<file path="config.mk">
export PLATFORM = ihp-sg13g2
export DESIGN_NAME = conv3x3_filter
export DESIGN_NICKNAME = d
export VERILOG_FILES = /design/src/rtl/conv3x3_filter.sv
export SDC_FILE = /design/constraint.sdc
export NUM_CORES = 2
export LEC_CHECK = 0
export BUFFER_PORTS_ARGS = -buffer_cell sg13g2_buf_2
export CAP_MARGIN = 20
export CORE_UTILIZATION = 60
export CTS_BUF_LIST = sg13g2_buf_8
export DETAILED_ROUTE_END_ITERATION = 12
export PLACE_DENSITY = 0.75
export SLEW_MARGIN = 10
export SYNTH_ARGS = -nofsm -noshare
export SYNTH_HDL_FRONTEND = slang
export SYNTH_SLANG_ARGS = --single-unit
</file>
<file path="constraint.sdc">
create_clock -name clk -period 4.2 [get_ports clk]
set_input_delay 0.63 -clock clk [delete_from_list [all_inputs] [get_ports clk]]
set_output_delay 0.63 -clock clk [all_outputs]
set_load 0.05 [all_outputs]
</file>
<file path="src/rtl/conv3x3_filter.sv">
// 3x3 convolution with loadable signed coefficients: multiply, sum, then
// round/shift/saturate to 8 bits, with a per-frame output counter.
module conv3x3_filter #(
  parameter int SHIFT        = 4,
  parameter int FRAME_PIXELS = 4096
) (
  input  logic       clk,
  input  logic       rst_n,
  input  logic       in_valid,
  input  logic [7:0] pixel1,
  input  logic [7:0] pixel2,
  input  logic [7:0] pixel3,
  input  logic [7:0] pixel4,
  input  logic [7:0] pixel5,
  input  logic [7:0] pixel6,
  input  logic [7:0] pixel7,
  input  logic [7:0] pixel8,
  input  logic [7:0] pixel9,
  input  logic       coef_load,
  input  logic [3:0] coef_addr,
  input  logic [7:0] coef_data,
  output logic       out_valid,
  output logic [7:0] out_pixel,
  output logic       frame_done,
  output logic [11:0] out_count
);

  // Handshake: in_valid qualifies the window for one cycle; there is no ready,
  // every valid window is accepted and emerges exactly 3 cycles later.

  localparam logic [8:0][7:0] COEF_RST = {8'd1, 8'd2, 8'd1,
                                          8'd2, 8'd4, 8'd2,
                                          8'd1, 8'd2, 8'd1};
  localparam logic signed [21:0] RND  = 22'(((1 << SHIFT) >> 1));
  localparam logic [11:0]        LAST = 12'(FRAME_PIXELS - 1);

  logic [8:0][7:0]    pix;
  logic signed [7:0]  coef   [9];
  logic signed [16:0] prod_d [9];
  logic signed [16:0] prod_q [9];
  logic signed [20:0] sum_d;
  logic signed [20:0] sum_q;
  logic signed [21:0] rnd_d;
  logic signed [21:0] shf_d;
  logic [7:0]         sat_d;
  logic               s1_valid;
  logic               s2_valid;

  assign pix = {pixel9, pixel8, pixel7, pixel6, pixel5,
                pixel4, pixel3, pixel2, pixel1};

  // Coefficient file; S1 samples the pre-write value in the write cycle.
  always_ff @(posedge clk or negedge rst_n) begin
    if (!rst_n) begin
      for (int k = 0; k < 9; k++) coef[k] <= $signed(COEF_RST[k]);
    end else if (coef_load && coef_addr < 4'd9) begin
      coef[coef_addr] <= $signed(coef_data);
    end
  end

  always_comb begin
    for (int k = 0; k < 9; k++) begin
      prod_d[k] = $signed({9'b0, pix[k]}) * $signed({{9{coef[k][7]}}, coef[k]});
    end
  end

  always_comb begin
    sum_d = '0;
    for (int k = 0; k < 9; k++) begin
      sum_d = sum_d + $signed({{4{prod_q[k][16]}}, prod_q[k]});
    end
  end

  always_comb begin
    rnd_d = $signed({sum_q[20], sum_q}) + RND;
    shf_d = rnd_d >>> SHIFT;
    sat_d = shf_d[7:0];
    if (shf_d < 0)            sat_d = 8'd0;
    else if (shf_d > 22'sd255) sat_d = 8'd255;
  end

  always_ff @(posedge clk or negedge rst_n) begin
    if (!rst_n) begin
      s1_valid   <= 1'b0;
      s2_valid   <= 1'b0;
      out_valid  <= 1'b0;
      out_pixel  <= 8'd0;
      frame_done <= 1'b0;
      out_count  <= 12'd0;
      sum_q      <= '0;
      for (int k = 0; k < 9; k++) prod_q[k] <= '0;
    end else begin
      s1_valid   <= in_valid;
      s2_valid   <= s1_valid;
      out_valid  <= s2_valid;
      frame_done <= s2_valid && (out_count == LAST);
      if (in_valid) begin
        for (int k = 0; k < 9; k++) prod_q[k] <= prod_d[k];
      end
      if (s1_valid) sum_q <= sum_d;
      if (s2_valid) begin
        out_pixel <= sat_d;
        out_count <= (out_count == LAST) ? 12'd0 : out_count + 12'd1;
      end
    end
  end

endmodule

</file>
==> results.md <==
- Worst reg2reg setup slack: 0.50 ns
- Count of H-tree levels built during CTS: 3
- Total die area: 0.1385 mm2
- Routed WL: 135.5 mm
- Worst R2R Path Depth: 19
- Core Box Area: 0.1119 mm2
- Top library cells by usage in the layout, fill and taps aside: sg13g2_nand2_1 (846), sg13g2_xnor2_1 (784), sg13g2_o21ai_1 (604)
- Most common cell after layout, fill and taps aside: sg13g2_nand2_1
- Run status: complete, no violations
- Worst hold stages: 2
- Clock Tree Buf Depth: 3
- Total of flip-flops plus latches after synthesis: 258
- Pins over their fanout limit: 0
- Diode count: 0
- Final Critical Period: 3.702 ns
- Layout cell share with drive strength beyond 1: 0.02939
- Buf/Inv on CP: 0
- Distinct cell type count after synthesis: 30
- Num Clock Sinks: 258
- Worst Hold Launch: out_pixel[1]$_DFFE_PN0P_
- Final weighted congestion in routability-driven placement: 0.5055
- Number of warnings issued by yosys: 1
- Maximum Capacitance Violations: 0
- Vias in the first global route: 34580
- Delay-heaviest family, CP: compound AO/OA/AOI/OAI gates
- Setup skew after layout: 0.01905 ns
- I/O pin cnt: 110
- Smallest hold slack: 0.2873 ns
- Max Transition Viols Final: 0
- Latest clock arrival within the worst-skew pair: 0.32 ns
- Layout net count: 5795
- Crit Path Category: reg -> reg
- Number of inserted filler cells in the final layout: 6380
- Pre-CTS setup slack: 0.4252 ns
- Number of cells in the finished layout apart from fillers: 5717
- Cell accounting for the most synthesized area: sg13g2_dfrbpq_1
- Tapcell Cnt: 0
- Netlist area before placement: 0.06821 mm2
- Maximum number of pins on one net before global-route repair: 9
- Count of routing violations after the opening detailed-route iteration: 2175
- Critical R2R Capture: sum_q[20]$_DFFE_PN0P_
- Share of Yosys cell area claimed by the top area cell type: 0.1853
- Sum Neg Setup Slack: 0 ns
- Detailed-route DRC error count: 0
- Maximum operating frequency: 0.2701 GHz
- Clock tree from TritonCTS: built
- Synthesized netlist net count: 5942
- Min-Delay Path Class: reg -> reg
- Antenna Nets Post-Route: 0
- Site row count: 88
- Sequential fraction of the synthesis area: 0.1853
- Die Ht: 372.2 um
- Clock transition at the registers of the reported paths: 0.03 ns
- Hold bufs inserted after CTS: 0
- Global-route wire length before repair: 213.8 mm
- Post-route setup slack: 0.4983 ns
- Number of standard cells after synthesis: 5854
- Vias per std cell: 6.370
- Crit-path slowest cell: sg13g2_a221oi_1
- CTS Buf Count: 43
- Most common cell on crit path: sg13g2_xnor2_1
- DP Cell Count: 5662
- Number of buffers inserted by port buffering: 109
- Final hold violations: 0
- Beginning of the worst register-to-register path: prod_q[21]$_DFFE_PN0P_
- Post-synthesis average cell area: 11.65 um2
- WP data required: 4.39 ns
- PostCTS Resize Cnt: 0
- Initial antenna violation count: 0
- Per-cell routed wire length: 23.70 um
- Slew HR: 0.7409
- Hold path endpoint: out_pixel[1]$_DFFE_PN0P_
- Initial Util: 0.6094
- Type of origin of the critical path: flip-flop
- CP Cell Sequence: xor2_1 -> xnor2_1 -> xnor2_1 -> xnor2_1 -> o21ai_1 -> xnor2_1 -> xnor2_1 -> nand2_1 -> a22oi_1 -> nand4_1 -> a221oi_1 -> nand4_1 -> nor2b_1 -> o21ai_1 -> a21oi_2 -> nand3b_1 -> o21ai_1 -> a221oi_1 -> a21o_1
- Number of setup buffers added after CTS: 0
- Area Growth Syn to Fin: -0.1250%
- Worst-margin pin slew: 0.6497 ns
- HPWL after detailed placement: 111.5 mm
- Gr usage total: 0.1242
- Root buffer cell: sg13g2_buf_8
- Arrival time of data at the critical path endpoint: 3.89 ns
- Die Wd: 372.2 um
- Via count: 36420
- Number of iterations in the first detailed-routing pass: 5
- Maximum fanout count along the critical path: 6
- Part of the cycle the worst path needs: 0.8814
- Largest cells by area after synthesis: sg13g2_dfrbpq_1 (19%), sg13g2_xnor2_1 (17%), sg13g2_nand2_1 (9.0%), sg13g2_o21ai_1 (8.0%), sg13g2_buf_1 (6.4%)
- Unrepaired setup endpoints after global routing: false
- Overflow after GRT: 0
- Critical path endpoint category: flip-flop
- Largest incremental delay on the critical path: 0.28 ns
- Total of endpoints with negative setup slack in the final report: 0
## layer usage
metal	vias to the layer above	wire, um	global-route usage
Metal5	-	28	0
Metal1	19010	-	-
Metal2	16410	67660	0.2940
Metal4	4	6073	0.001910
Metal3	997	61730	0.2081
## cells by family (layout without fill, tap and decap cells)
logic type | count (synthesis) | after routing | share of synthesized area
and+or+nand+nor | 2245 | 2245 | 0.2703
muxes | 180 | 180 | 0.04788
xor gates and xnor gates | 1064 | 1064 | 0.2264
AOI/OAI and AO/OA | 1289 | 1289 | 0.1862
buffers and inverters | 818 | 681 | 0.08390
DFF | 258 | 258 | 0.1853
## worst register-to-register path, stage by stage (launching register included)
cell	delay (ns)
sg13g2_dfrbpq_1	0.25
sg13g2_xor2_1	0.16
sg13g2_xnor2_1	0.21
sg13g2_xnor2_1	0.26
sg13g2_xnor2_1	0.20
sg13g2_o21ai_1	0.21
sg13g2_xnor2_1	0.14
sg13g2_xnor2_1	0.21
sg13g2_nand2_1	0.12
sg13g2_a22oi_1	0.13
sg13g2_nand4_1	0.23
sg13g2_a221oi_1	0.28
sg13g2_nand4_1	0.20
sg13g2_nor2b_1	0.13
sg13g2_o21ai_1	0.20
sg13g2_a21oi_2	0.14
sg13g2_nand3b_1	0.15
sg13g2_o21ai_1	0.12
sg13g2_a221oi_1	0.12
sg13g2_a21o_1	0.14
## synth_stat cells
cell type and instances:
sg13g2_a21oi_2 2, sg13g2_a21oi_1 370, sg13g2_xor2_1 280, sg13g2_nand2_1 846
sg13g2_buf_1 598, sg13g2_nor4_1 25, sg13g2_and4_1 9, sg13g2_a221oi_1 57
sg13g2_nand3b_1 14, sg13g2_nor2b_1 120, sg13g2_inv_1 180, sg13g2_buf_2 36
sg13g2_or3_1 24, sg13g2_nand2b_1 197, sg13g2_a21o_1 125, sg13g2_nand3_1 130
sg13g2_buf_4 2, sg13g2_dfrbpq_1 258, sg13g2_o21ai_1 604, sg13g2_and2_1 144
sg13g2_mux2_1 180, sg13g2_and3_1 16, sg13g2_xnor2_1 784, sg13g2_nor2_1 460
sg13g2_nand4_1 66, sg13g2_a22oi_1 131, sg13g2_nor3_1 72, sg13g2_or4_1 5
sg13g2_or2_1 117, sg13g2_buf_8 2
## sequential cells by signal (all words and copies together), names as in the netlist
| name | cells |
|---|---|
| coef | 72 |
| frame_done | 1 |
| out_count | 12 |
| out_pixel | 8 |
| out_valid | 1 |
| prod_q | 144 |
| s1_valid | 1 |
| s2_valid | 1 |
| sum_q | 18 |
## through the flow
stage	util	instance area (um2)
2_1_floorplan	-	68210
3_3_place_gp	0.5978	66910
3_5_place_dp	0.5978	66910
4_1_cts	0.6087	68130
5_1_grt	0.6087	68130
6_report	0.6087	68130
## area by class of cell
class	instances	area, um2	share of cell area
clock inverter	5	38.10	0.0005593
clock buffer	50	1179	0.01731
multi-input combinational	4778	49850	0.7317
timing repair buffer	446	3440	0.05050
inverter	180	979.8	0.01438
sequential	258	12640	0.1855
## worst max-delay path by stage
stage	startpoint	to	slack (ns)	depth (start not counted)
5_1_grt	prod_q[21]$_DFFE_PN0P_	sum_q[20]$_DFFE_PN0P_	0.17	19
4_1_cts	prod_q[21]$_DFFE_PN0P_	sum_q[20]$_DFFE_PN0P_	0.59	19
2_1_floorplan	pixel5[4]	prod_q[82]$_DFFE_PN0P_	0.78	23
3_3_place_gp	pixel5[2]	prod_q[82]$_DFFE_PN0P_	0.52	22
3_5_place_dp	pixel5[2]	prod_q[82]$_DFFE_PN0P_	0.43	22
6_report	prod_q[21]$_DFFE_PN0P_	sum_q[20]$_DFFE_PN0P_	0.50	19
Power is left out: the tool's default activity adds up to more than one toggle a clock period on the data nets, which glitch-free logic cannot reach.
